## src/rtl/comp_dest_tx_pkg.sv

```systemverilog
// Shared definitions for the compute-unit destination (producer) side.
// Holds the data/slot widths, the destination slot indices and the slot
// state encoding used by dest_slot and comp_dest_tx.
package comp_dest_tx_pkg;

  localparam int unsigned DATA_LEN = 16;
  localparam int unsigned DEST_NUM = 4;

  // Destination slot indices (bit positions in dest_sel / dest_rd / dest_v)
  localparam int unsigned DEST_NEIGH    = 0;
  localparam int unsigned DEST_BUS      = 1;
  localparam int unsigned DEST_INTERIM0 = 2;
  localparam int unsigned DEST_INTERIM1 = 3;

  // One-entry slot occupancy
  typedef enum logic {
    EMPTY = 1'b0,
    FULL  = 1'b1
  } slot_state_e;

endpackage : comp_dest_tx_pkg

```

## src/rtl/dest_slot.sv

```systemverilog
// One-entry destination register with EMPTY/FULL occupancy.
// Ports:
//   clk, reset : clock, asynchronous active-high reset
//   wr         : load din this cycle (slot becomes FULL)
//   rd         : consumer read acknowledge (FULL -> EMPTY unless wr)
//   din, dout  : slot data in / registered slot data out
//   v          : slot valid (state == FULL)
//   free       : slot can accept a write this cycle (EMPTY, or FULL being read)
module dest_slot
  import comp_dest_tx_pkg::*;
(
  input  logic                clk,
  input  logic                reset,
  input  logic                wr,
  input  logic                rd,
  input  logic [DATA_LEN-1:0] din,
  output logic [DATA_LEN-1:0] dout,
  output logic                v,
  output logic                free
);

  slot_state_e state_q;
  slot_state_e state_d;

  // State register
  always_ff @(posedge clk or posedge reset) begin
    if (reset) state_q <= EMPTY;
    else       state_q <= state_d;
  end

  // Next state: a write wins over a same-cycle read
  always_comb begin
    state_d = state_q;
    if (wr)                         state_d = FULL;
    else if (state_q == FULL && rd) state_d = EMPTY;
  end

  // Data is kept on read; only a write changes it
  always_ff @(posedge clk or posedge reset) begin
    if (reset)   dout <= '0;
    else if (wr) dout <= din;
  end

  assign v    = (state_q == FULL);
  assign free = (state_q == EMPTY) || rd;

endmodule : dest_slot

```

## src/rtl/comp_dest_tx.sv

```systemverilog
// Producer-side destination logic for a PE: parks each ALU result in the
// selected one-entry destination slots (neighbor, bus, interim0/1), exposes
// their valid flags to consumers and stalls the write-stage instruction while
// any selected slot is still occupied. Multicast writes are all-or-nothing.
// Optional feature macro: COMP_DEST_STALL_CNT_EN adds a saturating stall_cnt.
// Ports:
//   clk, reset        : clock, asynchronous active-high reset
//   inst_valid        : write-stage instruction valid
//   result_v          : ALU result valid
//   result_data       : ALU result
//   dest_sel          : destination select, one bit per slot (multicast ok)
//   dest_rd           : per-slot consumer read acknowledge
//   neigh_data_out    : neighbor slot data
//   bus_data_out      : bus slot data
//   interim_out0/1    : interim slot data
//   dest_v            : per-slot valid
//   stall_cnt         : cycles spent stalled, saturating (feature macro only)
//   inst_stall_dest   : hold write-stage instruction (combinational)
//   commit            : result written this cycle (combinational)
module comp_dest_tx
  import comp_dest_tx_pkg::*;
(
  input  logic                clk,
  input  logic                reset,
  input  logic                inst_valid,
  input  logic                result_v,
  input  logic [DATA_LEN-1:0] result_data,
  input  logic [DEST_NUM-1:0] dest_sel,
  input  logic [DEST_NUM-1:0] dest_rd,
  output logic [DATA_LEN-1:0] neigh_data_out,
  output logic [DATA_LEN-1:0] bus_data_out,
  output logic [DATA_LEN-1:0] interim_out0,
  output logic [DATA_LEN-1:0] interim_out1,
  output logic [DEST_NUM-1:0] dest_v,
`ifdef COMP_DEST_STALL_CNT_EN
  output logic [15:0]         stall_cnt,
`endif
  output logic                inst_stall_dest,
  output logic                commit
);

  logic [DEST_NUM-1:0] slot_free;
  logic [DEST_NUM-1:0] slot_wr;
  logic [DATA_LEN-1:0] slot_dout [DEST_NUM];
  logic                req;
  logic                sel_free;

  // Write request and all-selected-slots-free check
  assign req             = inst_valid && result_v && (dest_sel != '0);
  assign sel_free        = &(slot_free | ~dest_sel);
  assign commit          = req && sel_free;
  assign inst_stall_dest = req && !sel_free;
  assign slot_wr         = commit ? dest_sel : '0;

  for (genvar i = 0; i < DEST_NUM; i++) begin : g_slot
    dest_slot u_slot (
      .clk   (clk),
      .reset (reset),
      .wr    (slot_wr[i]),
      .rd    (dest_rd[i]),
      .din   (result_data),
      .dout  (slot_dout[i]),
      .v     (dest_v[i]),
      .free  (slot_free[i])
    );
  end

  assign neigh_data_out = slot_dout[DEST_NEIGH];
  assign bus_data_out   = slot_dout[DEST_BUS];
  assign interim_out0   = slot_dout[DEST_INTERIM0];
  assign interim_out1   = slot_dout[DEST_INTERIM1];

`ifdef COMP_DEST_STALL_CNT_EN
  // Saturating count of stalled cycles; cleared only by reset
  always_ff @(posedge clk or posedge reset) begin
    if (reset)                                     stall_cnt <= '0;
    else if (inst_stall_dest && stall_cnt != '1)   stall_cnt <= stall_cnt + 16'(1);
  end
`endif

endmodule : comp_dest_tx

```

## config.mk

```make
export PLATFORM = asap7
export DESIGN_NAME = comp_dest_tx
export DESIGN_NICKNAME = d
export VERILOG_FILES = /design/src/rtl/comp_dest_tx_pkg.sv /design/src/rtl/dest_slot.sv /design/src/rtl/comp_dest_tx.sv
export SDC_FILE = /design/constraint.sdc
export NUM_CORES = 1
export LEC_CHECK = 0
export BUFFER_PORTS_ARGS = -buffer_cell BUFx2_ASAP7_75t_R
export CAP_MARGIN = 10
export CORE_MARGIN = 1
export CORE_UTILIZATION = 50
export CORNER = TC
export CTS_CLUSTER_DIAMETER = 30
export CTS_CLUSTER_SIZE = 10
export DETAILED_ROUTE_END_ITERATION = 8
export PLACE_DENSITY = 0.84
export SYNTH_ARGS = -nofsm -noshare
export SYNTH_HDL_FRONTEND = slang
export SYNTH_SLANG_ARGS = --single-unit
```

## constraint.sdc

```tcl
# times in ps, capacitances in fF
create_clock -name clk -period 270 [get_ports clk]
set_input_delay 27 -clock clk [delete_from_list [all_inputs] [get_ports clk]]
set_output_delay 27 -clock clk [all_outputs]
set_load 3 [all_outputs]
```

Yosys cells after proc, flatten, opt, wreduce, memory -nomap -nowiden --
Index checks and enable logic that the tools add are counted.
Cells by class: add/sub/neg operators 0, multipliers 0, divide/modulo/power cells 0, $lt $le $gt $ge 0, equality and inequality tests 0, shift-type cells 0, mux-type cells 9, bitwise operators 6, reduce and logical (&&, ||, !) cells 19
Operators by type and width (count):
- 1-bit logical AND | 8
- 1-bit 2-to-1 mux | 8
- 2-bit nonzero test | 4
- 1-bit logical OR | 4
- 4-bit 2-to-1 mux | 1
- 1-bit NOT | 4
- 4-bit NOT | 1
- 4-bit bitwise OR | 1
- 4-bit AND reduction | 1
- 4-bit nonzero test | 1
- 1-bit zero test | 1
Storage, ports and cells: flip-flop bits (word level) 68, latch bits 0, memory bits (writable) 0, ROM bits 0, input port bits 28, output and inout bits 70, logic and storage cells 42, memories kept 0

Logic depth before layout (Yosys ltp) --
depth in word-level cells 7, gate-level depth with buffers 7, depth with buffers taken out 4

Modules after synthesis --
From an unflattened synthesis, not the netlist that was laid out.
Second synthesis, totals: cells, all modules 315, area total of the unflattened synthesis 46.102 µm²
By module, submodules not included:
- dest_slot | times used 4, cells each 75, area each 11.154 µm², seq. area each 6.444 µm²
- comp_dest_tx | times used 1, cells each 15, area each 1.487 µm², seq. area each 0.000 µm²

Least setup slack after synthesis --
Ideal clock, no wire load.
path type reg2reg, start point reg g_slot[3].u_slot.state_q, end point reg g_slot[0].u_slot.dout[14], setup time 25.0 ps, data arrival time 206.2 ps, data required time 245.0 ps, slack 38.8 ps, cell stages (with the launch flop) 7, buffers on the path 3, clock period less this slack 231.2 ps, cell sequence DFFASRHQNx1 OA33x2 BUFx12f BUFx12f BUFx6f AND4x1 AOI21x1
Between the ends: cells in the longest elaborated chain, start to end 6
Ends and longest elaborated chain:
- start, declared | line dest_slot.sv:22 | slot_state_e state_q;
- start signal, assigned | line dest_slot.sv:28 | else state_q <= state_d;
- 1-bit NOT | line dest_slot.sv:45 | assign free = (state_q == EMPTY) || rd;
- 1-bit logical OR | line dest_slot.sv:45
- 4-bit bitwise OR | line comp_dest_tx.sv:50 | assign sel_free = &(slot_free | ~dest_sel);
- 4-bit AND reduction | line comp_dest_tx.sv:50
- 1-bit logical AND | line comp_dest_tx.sv:51 | assign commit = req && sel_free;
- 4-bit 2-to-1 mux | line comp_dest_tx.sv:53 | assign slot_wr = commit ? dest_sel : '0;
- end signal, assigned | line dest_slot.sv:41 | else if (wr) dout <= din;
- end, declared | line dest_slot.sv:17 | output logic [DATA_LEN-1:0] dout,
Every way passes these cells. A chain may end at the register's enable or synchronous reset.

Final worst setup path --
start point reg g_slot[1].u_slot.state_q, end point out commit
Between the ends: cells in the longest elaborated chain, start to end 5
Ends and longest elaborated chain:
- start, declared | line dest_slot.sv:22
- start signal, assigned | line dest_slot.sv:28
- 1-bit NOT | line dest_slot.sv:45
- 1-bit logical OR | line dest_slot.sv:45
- 4-bit bitwise OR | line comp_dest_tx.sv:50
- 4-bit AND reduction | line comp_dest_tx.sv:50
- 1-bit logical AND | line comp_dest_tx.sv:51
- end, declared | line comp_dest_tx.sv:39 | output logic commit
Every way passes these cells.

==> flow_metrics.env <==
export IMPL_status="finished with violations"
export IMPL_violations="negative setup slack"
export IMPL_global_route_wire_length_before_repair_um=1850
export IMPL_gp_congestion=0.585
export IMPL_finClkSkew_ps=5.57
export IMPL_power_sequential_fraction_pct=47.2
export IMPL_cts_max_level=3
export IMPL_cell_types_occupying_the_most_area_after_synthesis="DFFASRHQNx1_ASAP7_75t_R (50%), AOI21x1_ASAP7_75t_R (15%), AND4x1_ASAP7_75t_R (9.6%), INVx1_ASAP7_75t_R (7.7%), BUFx12f_ASAP7_75t_R (4.1%)"
export IMPL_launching_element_type_of_the_critical_path="flip-flop"
export IMPL_grt_max_degree=69
export IMPL_synth_top_cells_by_count="INVx1_ASAP7_75t_R (90), DFFASRHQNx1_ASAP7_75t_R (68), AOI21x1_ASAP7_75t_R (65)"
export IMPL_cellInternalPower_w=0.000546
export IMPL_max_cap_violations=0
export IMPL_worst_slew_pin_slew_ps=127
export IMPL_fmaxAchievable_mhz=3690
export IMPL_worstPathMaxFanout=3
export IMPL_area_after_detailed_placement_sq_um=60.0
export IMPL_worst_setup_path_end_kind="primary output"
export IMPL_rsz0062_at_grt="true"
export IMPL_timing_final_crit_share_pct=100
export IMPL_final_design_area_no_fill_sq_um=64.0
export IMPL_reg2regPathDepth=5
export IMPL_syn_area_per_cell_sq_um=0.152
export IMPL_switchingPower_w=0.000319
export IMPL_power_density_nw_per_um2=13500
export IMPL_die_extent_in_x_um=12.1
export IMPL_critPathArrivalTime_ps=244
export IMPL_tritoncts_num_buffers=9
export IMPL_netSwitchingFraction_pct=36.9
export IMPL_clock_sinks=68
export IMPL_std_cell_rows=37
export IMPL_final_setup_worst_slack_ps=-0.688
export IMPL_wl_um=1160
export IMPL_drt_drc_violations_left=0
export IMPL_share_clk_of_total_power_pct=19.7
export IMPL_synthesis_instances=337
export IMPL_ir_drop_mv=3.94
export IMPL_timing_max_transition_violations_final=0
export IMPL_finish_utilization_pct=63.8
export IMPL_synth_ff_latch_count=68
export IMPL_dr_total_vias=3884
export IMPL_timing_max_slew_rel_slack_pct=60.3
export IMPL_clock_tree_from_tritoncts="done"
export IMPL_mappedNetlistArea_sq_um=51.1
export IMPL_floorplan_io_pins=98
export IMPL_yosys_cell_types_count=14
export IMPL_synth_largest_area_cell="DFFASRHQNx1_ASAP7_75t_R"
export IMPL_via_count_of_the_first_global_routing_pass=3646
export IMPL_comb_power_share_pct=33.1
export IMPL_leakage_nw=45.0
export IMPL_io_buffer_count=97
export IMPL_worst_skew_pair_late_latency_ps=62
export IMPL_holdCritPathClass="input pin to asynchronous set/reset pin"
export IMPL_async_flop_share_pct=100
export IMPL_grt_usage_pct=9.77
export IMPL_initial_utilization_pct=50.9
export IMPL_worst_setup_path_type="flip-flop to primary output"
export IMPL_num_nets_final=549
export IMPL_yosys_warnings=1
export IMPL_report_final_hold_viol_count=0
export IMPL_detail_route_wl_per_cell_um=1.94
export IMPL_core_area_sq_um=100
export IMPL_seq_area_frac_synth_pct=50.5
export IMPL_die_height_um=12.1
export IMPL_dp_hpwl_um=843
export IMPL_crit_required_ps=243
export IMPL_synth_top_cell_area_share_pct=50.5
export IMPL_finalWorstPathRequiredPeriod_ps=271
export IMPL_global_route_overflow_total=0
export IMPL_root_buffer="BUFx2_ASAP7_75t_R"
export IMPL_yosys_cell_count_top_type="INVx1_ASAP7_75t_R"
export IMPL_diodes=0
export IMPL_cts_reportedPaths_clkPinSlew_ps=30
export IMPL_tns_ps=-0.688
export IMPL_ys_flop_type="DFFASRHQNx1_ASAP7_75t_R"
export IMPL_clock_tree_buffer_depth=2
export IMPL_fp_dieArea_sq_um=147
export IMPL_synthToLayoutAreaGrowth_pct=25.3
export IMPL_final_antenna_net_count=0
export IMPL_dr_first_iter_drc_count=128
export IMPL_detail_route_first_pass_iterations=4
export IMPL_routed_via_density=6.48
export IMPL_setup_viol=1
export IMPL_drive_above_1_share_pct=33.5
worst max-delay path, cell delays in order, from the launching register on:
cell	delay, ps
DFFASRHQNx1_ASAP7_75t_R	67
OA33x2_ASAP7_75t_R	54
BUFx12f_ASAP7_75t_R	23
AND3x1_ASAP7_75t_R	15
BUFx3_ASAP7_75t_R	21
sequential cells by signal, summed over array words and instances, names as in the netlist:
register            cells
g_slot.u_slot.dout     64
g_slot.u_slot.v         4
cell usage in the layout (no fill, tap or decap), types with 2 or more instances in the layout:
| cell | instances |
|---|---|
| BUFx2_ASAP7_75t_R | 120 |
| INVx1_ASAP7_75t_R | 89 |
| DFFASRHQNx1_ASAP7_75t_R | 68 |
| TIEHIx1_ASAP7_75t_R | 68 |
| AOI21x1_ASAP7_75t_R | 65 |
| AND4x1_ASAP7_75t_R | 48 |
| BUFx3_ASAP7_75t_R | 25 |
| AND4x2_ASAP7_75t_R | 16 |
| AND3x1_ASAP7_75t_R | 6 |
| NAND3x2_ASAP7_75t_R | 4 |
| OAI21x1_ASAP7_75t_R | 4 |
| BUFx8_ASAP7_75t_R | 3 |
| OA33x2_ASAP7_75t_R | 2 |
what timing repair did:
item | 4_1_cts | 5_1_grt
hold buffers | 10 | 3
pin swaps | 2 | 2
hold endpoints to repair | 68 | 3
setup endpoints to repair | 2 | 70
gates resized for setup | 7 | 0
setup buffers | 12 | 3
cloned | 3 | 0
final timing paths:
check / slack, ps / endpoint / startpoint
min reg2reg: 56 / g_slot[1].u_slot.dout[13]$_DFFE_PP0P_ / g_slot[1].u_slot.dout[13]$_DFFE_PP0P_
min in group clk: 13 / g_slot[0].u_slot.dout[1]$_DFFE_PP0P_ / result_data[1]
max: -0.7 / commit / g_slot[1].u_slot.v$_DFFE_PP0P_
max reg2reg: 2 / g_slot[3].u_slot.dout[7]$_DFFE_PP0P_ / g_slot[1].u_slot.v$_DFFE_PP0P_
min: 6 / g_slot[2].u_slot.dout[7]$_DFFE_PP0P_ / reset
max in group asynchronous: 217 / g_slot[1].u_slot.dout[10]$_DFFE_PP0P_ / reset
through the flow:
step                setup slack [ps]  hold slack (ps)  cells  total power [W]
global placement                13.5             42.3    554         0.000687
finish                        -0.688             5.80    599         0.000865
floorplan                       38.8             23.8    404         0.000604
CTS                            -1.37            0.306    594         0.000867
detailed placement              10.0             42.6    554         0.000691
global route                   -10.2             7.58    599         0.000896
cell families after synthesis:
group,after synthesis,synth area share [%]
other,1,0.0856
DFF,68,50.5
buffers and inverters,122,16.4
AOI/OAI and AO/OA,71,16.3
and+or+nand+nor,75,16.8
power groups by stage:
stage / sequential (W) / combinational, W / clock [W]
2_1_floorplan: 0.000410 / 0.000194 / 0
3_3_place_gp: 0.000417 / 0.000270 / 0
3_5_place_dp: 0.000418 / 0.000273 / 0
4_1_cts: 0.000409 / 0.000287 / 0.000171
5_1_grt: 0.000413 / 0.000300 / 0.000183
6_report: 0.000409 / 0.000286 / 0.000170
per-layer routing:
layer / global-route usage [%] / up-vias / wire length (um)
M7: 0 / - / 0
M6: 0 / 0 / 0
M5: 4.33 / 0 / 65
M4: 2.92 / 78 / 138
M3: 19.9 / 373 / 593
M2: 21.0 / 2030 / 365
M1: - / 1403 / -
area by class of cell:
cell class	count	area (sq um)
flip-flops and latches	68	25.8
multi-input cells	146	16.9
fillers	511	36.3
well taps	74	2.16
clock inverters	1	0.0729
inverters	90	3.95
clock buffers	14	1.25
tie cells	68	2.97
repair buffers	138	10.9
Power figures use the tool's default switching activity.
